--- src/rtl/dense_pkg.sv ---
// dense_pkg: shared encodings, Q4.12 constants and FSM state type for the dense layers.
package dense_pkg;
    localparam int ACT_TANH = 0;
    localparam int ACT_SIGM = 1;
    localparam int ACT_RELU = 2;
    localparam int Q_ONE = 4096;
    localparam int Q_HALF = 2048;
    localparam int BIAS_SHL = 12;
    localparam int ACC_SHR = 8;
    localparam int SAT_MAX = 32767;
    localparam int SAT_MIN = -32768;

    typedef enum logic [2:0] {S_IDLE, S_BIAS, S_MAC, S_ACT, S_DONE} state_t;

    function automatic logic signed [31:0] clamp(input logic signed [31:0] v,
                                                 input logic signed [31:0] lo,
                                                 input logic signed [31:0] hi);
        return v < lo ? lo : (v > hi ? hi : v);
    endfunction
endpackage

--- src/rtl/input_dense_if.sv ---
// input_dense_if: frame request, weight/bias ROM fetch and result bus of input_dense.
interface input_dense_if #(
    parameter int M = 42,
    parameter int N = 24,
    parameter int IN_W = 16,
    parameter int W_W = 8,
    parameter int OUT_W = 16
);
    localparam int AW = M * N > 1 ? $clog2(M * N) : 1;
    localparam int BW = N > 1 ? $clog2(N) : 1;

    logic                 start;
    logic [M*IN_W-1:0]    feat_in;
    logic [AW-1:0]        w_addr;
    logic [W_W-1:0]       w_data;
    logic [BW-1:0]        b_addr;
    logic [W_W-1:0]       b_data;
    logic                 busy;
    logic                 done;
    logic [N*OUT_W-1:0]   dense_out;

    modport master (
        output start, feat_in, w_data, b_data,
        input  w_addr, b_addr, busy, done, dense_out
    );

    modport slave (
        input  start, feat_in, w_data, b_data,
        output w_addr, b_addr, busy, done, dense_out
    );
endinterface

--- src/rtl/dense_act.sv ---
// dense_act: saturates a scale-2^-20 accumulator to Q4.12 and applies the selected activation.
module dense_act
    import dense_pkg::*;
#(
    parameter int ACT = ACT_TANH,
    parameter int OUT_W = 16
) (
    input  logic signed [31:0] acc,
    output logic [OUT_W-1:0]   y
);
    logic signed [31:0] pre, act_v;

    always_comb begin
        pre = clamp(acc >>> ACC_SHR, SAT_MIN, SAT_MAX);
        act_v = ACT == ACT_SIGM ? clamp((pre >>> 2) + Q_HALF, 0, Q_ONE)
              : ACT == ACT_RELU ? (pre < 0 ? 0 : pre)
              : clamp(pre, -Q_ONE, Q_ONE);
        y = OUT_W'(act_v);
    end
endmodule

--- src/rtl/input_dense.sv ---
// input_dense: fully-connected layer computing N neurons over M features with one
// time-multiplexed MAC; results land in a shadow and are published all at once.
module input_dense
    import dense_pkg::*;
#(
    parameter int M = 42,
    parameter int N = 24,
    parameter int IN_W = 16,
    parameter int W_W = 8,
    parameter int OUT_W = 16,
    parameter int ACT = ACT_TANH
) (
    input logic clk,
    input logic rst,
    input_dense_if.slave io
);
    localparam int AW = M * N > 1 ? $clog2(M * N) : 1;
    localparam int BW = N > 1 ? $clog2(N) : 1;
    localparam int KW = $clog2(M + 2);
    localparam int FW = M * IN_W;

    state_t state, nxt;
    logic [KW-1:0]         k;
    logic [FW-1:0]         feat;
    logic signed [31:0]    acc;
    logic [N*OUT_W-1:0]    shadow, shadow_nxt;
    logic [OUT_W-1:0]      act_y;
    logic signed [W_W-1:0] wv, bv;
    logic signed [IN_W-1:0] xv;
    logic                  last_j;

    dense_act #(.ACT(ACT), .OUT_W(OUT_W)) u_act (.acc(acc), .y(act_y));

    always_ff @(posedge clk or posedge rst)
        if (rst) state <= S_IDLE;
        else state <= nxt;

    always_comb begin
        nxt = state;
        last_j = io.b_addr == BW'(N - 1);
        case (state)
            S_IDLE: if (io.start) nxt = S_BIAS;
            S_BIAS: nxt = S_MAC;
            S_MAC:  if (k == KW'(M)) nxt = S_ACT;
            S_ACT:  if (last_j) nxt = S_DONE; else nxt = S_BIAS;
            default: nxt = S_IDLE;
        endcase
        io.busy = state inside {S_BIAS, S_MAC, S_ACT};
        io.done = state == S_DONE;
        wv = io.w_data;
        bv = io.b_data;
        xv = feat[IN_W-1:0];
        shadow_nxt = shadow;
        shadow_nxt[io.b_addr * OUT_W +: OUT_W] = act_y;
    end

    // b_addr doubles as the neuron index j; feat rotates so x[k-1] is always the low element.
    always_ff @(posedge clk or posedge rst)
        if (rst) begin
            k <= '0;
            feat <= '0;
            acc <= '0;
            shadow <= '0;
            io.dense_out <= '0;
            io.w_addr <= '0;
            io.b_addr <= '0;
        end else begin
            if (state == S_IDLE && io.start) begin
                feat <= io.feat_in;
                io.w_addr <= '0;
                io.b_addr <= '0;
            end
            if (state == S_BIAS) k <= '0;
            if (state == S_MAC) begin
                k <= k + KW'(1);
                acc <= k == '0 ? 32'(bv) <<< BIAS_SHL : acc + 32'(wv) * 32'(xv);
                if (k != '0) feat <= FW'({feat, feat} >> IN_W);
                if (32'(k) + 1 < M) io.w_addr <= io.w_addr + AW'(N);
            end
            // The last neuron publishes the whole vector directly so done and dense_out coincide.
            if (state == S_ACT) begin
                shadow <= shadow_nxt;
                if (last_j) io.dense_out <= shadow_nxt;
                else begin
                    io.b_addr <= io.b_addr + BW'(1);
                    io.w_addr <= AW'(io.b_addr) + AW'(1);
                end
            end
        end
endmodule

--- src/flat_wrapper.sv ---
// flat-port wrapper written by rule: the top's interface ports become plain ports
module input_dense_flat import dense_pkg::*;
#(
    parameter int M = 42,
    parameter int N = 24,
    parameter int IN_W = 16,
    parameter int W_W = 8,
    parameter int OUT_W = 16,
    parameter int ACT = ACT_TANH
)
  (clk, rst, io_start, io_feat_in, io_w_data, io_b_data, io_w_addr, io_b_addr, io_busy, io_done, io_dense_out);
  input_dense_if #(.M(M), .N(N), .IN_W(IN_W), .W_W(W_W), .OUT_W(OUT_W)) io_i ();
  input logic clk;
  input logic rst;
  input wire logic [$bits(io_i.start)-1:0] io_start;
  input wire logic [$bits(io_i.feat_in)-1:0] io_feat_in;
  input wire logic [$bits(io_i.w_data)-1:0] io_w_data;
  input wire logic [$bits(io_i.b_data)-1:0] io_b_data;
  output wire logic [$bits(io_i.w_addr)-1:0] io_w_addr;
  output wire logic [$bits(io_i.b_addr)-1:0] io_b_addr;
  output wire logic [$bits(io_i.busy)-1:0] io_busy;
  output wire logic [$bits(io_i.done)-1:0] io_done;
  output wire logic [$bits(io_i.dense_out)-1:0] io_dense_out;
  assign io_i.start = io_start;
  assign io_i.feat_in = io_feat_in;
  assign io_i.w_data = io_w_data;
  assign io_i.b_data = io_b_data;
  assign io_w_addr = io_i.w_addr;
  assign io_b_addr = io_i.b_addr;
  assign io_busy = io_i.busy;
  assign io_done = io_i.done;
  assign io_dense_out = io_i.dense_out;
  input_dense #(.M(M), .N(N), .IN_W(IN_W), .W_W(W_W), .OUT_W(OUT_W), .ACT(ACT)) u_core (.clk(clk), .rst(rst), .io(io_i));
endmodule
--- config.mk ---
export PLATFORM = ihp-sg13g2
export DESIGN_NAME = input_dense_flat
export DESIGN_NICKNAME = d
export VERILOG_FILES = /design/src/rtl/dense_pkg.sv /design/src/rtl/input_dense_if.sv /design/src/rtl/dense_act.sv /design/src/rtl/input_dense.sv /design/src/flat_wrapper.sv
export SDC_FILE = /design/constraint.sdc
export NUM_CORES = 2
export LEC_CHECK = 0
export BUFFER_PORTS_ARGS = -buffer_cell sg13g2_buf_2
export CAP_MARGIN = 20
export CELL_PAD_IN_SITES_DETAIL_PLACEMENT = 1
export CELL_PAD_IN_SITES_GLOBAL_PLACEMENT = 1
export CORE_UTILIZATION = 49
export CTS_CLUSTER_DIAMETER = 200
export DETAILED_ROUTE_END_ITERATION = 12
export GPL_ROUTABILITY_DRIVEN = 0
export PLACE_DENSITY_LB_ADDON = 0.1
export SYNTH_ARGS = -nofsm -noshare
export SYNTH_HDL_FRONTEND = slang
export SYNTH_SLANG_ARGS = --single-unit
--- constraint.sdc ---
create_clock -name clk -period 67.7 [get_ports clk]
set_clock_uncertainty 0.15 [all_clocks]
set_input_delay 6.77 -clock clk [delete_from_list [all_inputs] [get_ports clk]]
set_output_delay 6.77 -clock clk [all_outputs]
set_load 0.02 [all_outputs]
==> reports/results.md <==
| Stage | Quantity | Reported |
|---|---|---|
| job | Max Cap Viol | 0 |
| global routing | Sum of overflow across all layers after global routing | 0 |
| synth | Most common cell in the synthesized netlist | sg13g2_nand2_1 |
| worst setup path | Maximum fanout along the worst path | 8 |
| sta | Setup repair after global routing missed its margin | no |
| sta | Slew headroom | 0.661 |
| clock tree | Clk root buf | sg13g2_buf_16 |
| min path | Kind of path behind the tightest hold check | register to register |
| global routing | Overall global routing resource usage | 0.145 |
| synth | Fraction of post-synthesis cell area in the top cell type by area | 0.555 |
| finish | Number of nets in the finished design | 10208 |
| global routing | Number of global-route vias before repair | 65681 |
| clock tree | Clock tree from TritonCTS | done |
| synth | Mapped cell area | 131000 um^2 |
| clock tree | Post-CTS setup-driven buffer insertion count | 0 |
| finish | Total area of sequential cells | 72500 um^2 |
| worst setup path | Startpoint kind of the worst setup timing path | primary input |
| floorplan | Row Count | 136 |
| worst setup path | Top delay family on crit path | compound AO/OA/AOI/OAI gates |
| synth | Gate Count Post-Synth | 7986 |
| sta | Sum of negative setup slack | 0 ns |
| detailed routing | Via density per instance | 6.60 |
| worst setup path | Series of cell instances along the critical path | buf_2 > buf_1 > buf_1 > buf_1 > buf_1 > buf_1 > a21oi_1 > o21ai_1 > xnor2_1 > xnor2_1 > or3_1 > a21oi_1 > nor3_1 > o21ai_1 > a22oi_1 > or4_1 > a221oi_1 > nor4_1 > a21o_1 > a221oi_1 > o21ai_1 > o21ai_1 > mux2_1 > o21ai_1 |
| power and ir drop | Static leakage | 7120 nW |
| synth | Share of synthesized area occupied by flip-flops and latches | 0.555 |
| floorplan | Floorplan die height | 552 um |
| floorplan | Floorplan die area | 304000 um^2 |
| sta | Slew at the pin closest to its max-slew limit | 0.849 ns |
| placed design | # port buffers | 1091 |
| floorplan | Number of well taps | 0 |
| power and ir drop | Max IR drop VDD | 1160 uV |
| sta | Final clock period utilization by the worst path | 0.163 |
| floorplan | Floorplan die width | 552 um |
| clock tree | Later-pin clock latency in the skew report | 0.45 ns |
| detailed routing | TritonRoute pass-1 iters | 5 |
| detailed routing | Antenna Nets Post-Route | 0 |
| finish | Share of final-layout standard cells stronger than drive strength 1 | 0.141 |
| sta | Achievable clock frequency | 0.0904 GHz |
| outcome | Violated checks | max-fanout violations |
| worst setup path | WP data arrival | 11.22 ns |
| clock tree | Buffers from clock root to sink, at most | 4 |
| global routing | Number of antenna violations at the first check in global routing | 6 |
| clock tree | Resized cells post-CTS | 0 |
| clock tree | # clock sinks | 1480 |
| finish | Share of the core filled with cells in the final layout | 0.575 |
| global routing | Global-route wire length before repair | 516000 um |
| worst setup path | Count of buffer and inverter cells on the critical path | 6 |
| finish | Area growth, synth to finish | 16.6% |
| finish | Multi-input combinational cell area | 51000 um^2 |
| worst setup path | Worst setup path startpoint | io_w_data[0] |
| synth | Warnings, synthesis | 1 |
| worst setup path | Type of the worst setup path | primary input to register |
| synth | Biggest area consumer among synthesized cells | sg13g2_dfrbpq_1 |
| sta | Setup Viol. Count Final | 0 |
| detailed routing | Total routed wire length on the Metal2 layer | 174000 um |
| sta | Hold violation count in the final report | 0 |
| synth | Post-synth net total | 8677 |
| worst setup path | CP endpoint kind | register |
| floorplan | Std-Cell Core Area | 265000 um^2 |
| detailed routing | Routed wire length on Metal4 | 7680 um |
| synth | Leading post-synthesis cells by instance count | sg13g2_nand2_1, sg13g2_dfrbpq_1, sg13g2_o21ai_1 |
| global routing | Largest net degree at the start of global routing | 17 |
| floorplan | IO Pins | 1092 |
| synth | Biggest area contributors in the synthesized netlist | sg13g2_dfrbpq_1, sg13g2_nand2_1, sg13g2_a22oi_1, sg13g2_o21ai_1, sg13g2_buf_1 |
| worst setup path | Critical R2R Launch | u_core.feat[11]$_DFF_PP0_ |
| min path | Source of the worst hold timing path | u_core.io.dense_out[188]$_DFFE_PP0P_ |
| sta | Number of max-fanout violations in the final report | 1 |
| detailed routing | DRC viols | 0 |
| synth | Number of unique standard cell types used by synthesis | 33 |
| finish | Filler cell count | 17123 |
| detailed routing | Metal3 wirelength from detailed routing | 173000 um |
| power and ir drop | Power Density | 24.0 nW/um^2 |
| detailed routing | Count of routing violations after the opening detailed-route iteration | 3508 |
| clock tree | Cts hold-fix bufs | 0 |
| sta | Final critical-path required period | 11.06 ns |
| synth | Dominant synthesized flop cell | sg13g2_dfrbpq_1 |
| detailed routing | Wire per inst | 37.3 um |
| synth | Yosys reg bits | 1480 |
| worst setup path | Required @ worst endpoint | 67.86 ns |
| outcome | Status | complete, but fails checks |
| worst setup path | Cell with the largest stage delay on the worst path | sg13g2_a221oi_1 |
| floorplan | Initial cell density of the core | 0.493 |
| worst setup path | Stage delay of the slowest cell on the critical path | 0.34 ns |
| synth | Average footprint of a synthesized cell | 16.4 um^2 |
| clock tree | Number of buffers created by CTS | 235 |
| detailed routing | Detailed-route wire length | 355000 um |
| placed design | Post-DP HPWL | 285000 um |
| clock tree | Clock transition at path regs | 0.03 ns |
| detailed routing | Vias | 62878 |
| clock tree | CTS H-Tree Depth | 5 |
| sta | Total count of max-transition violations in the final report | 0 |
through the flow:
| stage | setup WS [ns] | total power [mW] | hold WS, ns | cell area, um^2 | std cells |
|---|---|---|---|---|---|
| finish | 56.64 | 3.67 | 0.127 | 152000 | 9524 |
| floorplan | 35.82 | 2.66 | 0.112 | 131000 | 7986 |
| CTS | 56.81 | 3.65 | 0.132 | 152000 | 9523 |
| detailed placement | 56.24 | 2.86 | 0.125 | 141000 | 9280 |
| global route | 56.37 | 3.85 | 0.136 | 152000 | 9523 |
| global placement | 56.48 | 2.80 | 0.120 | 141000 | 9280 |
logic make-up (layout without fill, tap and decap cells):
group | count (synthesis) | after routing | synth area share
AND/OR/NAND/NOR | 3043 | 3043 | 0.179
XOR/XNOR | 314 | 314 | 0.0349
buffers and inverters | 924 | 2461 | 0.0552
other | 0 | 1 | 0
multiplexers | 100 | 100 | 0.0139
AO/OA/AOI/OAI | 2125 | 2125 | 0.163
flip-flops | 1480 | 1480 | 0.555
path summary, 6_finish.rpt:
path | depth (start not counted) | slack (ns) | endpoint
worst min register to register | 2 | 0.13 | u_core.io.dense_out[188]$_DFFE_PP0P_
worst max-delay path | 24 | 56.64 | u_core.acc[31]$_DFFE_PP0P_
worst max register to register | 20 | 63.05 | u_core.acc[31]$_DFFE_PP0P_
worst min-delay path | 2 | 0.13 | u_core.io.dense_out[188]$_DFFE_PP0P_
min in group asynchronous | 2 | 6.49 | u_core.io.dense_out[237]$_DFFE_PP0P_
max in group asynchronous | 11 | 58.50 | u_core.io.dense_out[30]$_DFFE_PP0P_
cell type report:
type                       count  area share
clock inverter                 1   0.0000476
multi-input combinational   5582       0.335
timing repair buffer        2140       0.115
clock buffer                 242      0.0720
sequential                  1480       0.476
antenna                        1   0.0000357
inverter                      78     0.00279
flip-flops by register name, indices dropped and copies added (netlist names):
name / flops
u_core.io.dense_out: 384
u_core.io.w_addr: 10
u_core.feat: 672
u_core.io.b_addr: 5
u_core.acc: 32
u_core.shadow: 368
u_core.state: 3
u_core.k: 6
cells in the final DEF (no fill, tap or decap), types with 67 or more instances in the layout:
cell type and instances:
sg13g2_nand2_1 2218, sg13g2_dfrbpq_1 1480, sg13g2_buf_2 1091, sg13g2_buf_1 1049
sg13g2_o21ai_1 839, sg13g2_a22oi_1 799, sg13g2_a21oi_1 348, sg13g2_nor2_1 331
sg13g2_buf_16 242, sg13g2_xnor2_1 233, sg13g2_a21o_1 106, sg13g2_mux2_1 100
sg13g2_nand3_1 91, sg13g2_xor2_1 81, sg13g2_inv_1 78, sg13g2_and2_1 67
power by group:
part / internal, mW / switching [mW]
combinational: 0.480 / 0.795
sequential: 1.50 / 0.0968
clock: 0.520 / 0.269
routing by layer:
metal,part of all wire,GRT usage,vias up
Metal1,-,-,31356
Metal2,0.49,0.328,30347
Metal3,0.49,0.255,1159
Metal4,0.022,0.00103,16
Metal5,0.00074,0,-
worst min-delay path, stage by stage, from the launching register on:
cell and delay (ns):
sg13g2_dfrbpq_1 0.17, sg13g2_nand2_1 0.03, sg13g2_o21ai_1 0.04
No activity file was read; power rests on OpenSTA's default activity.
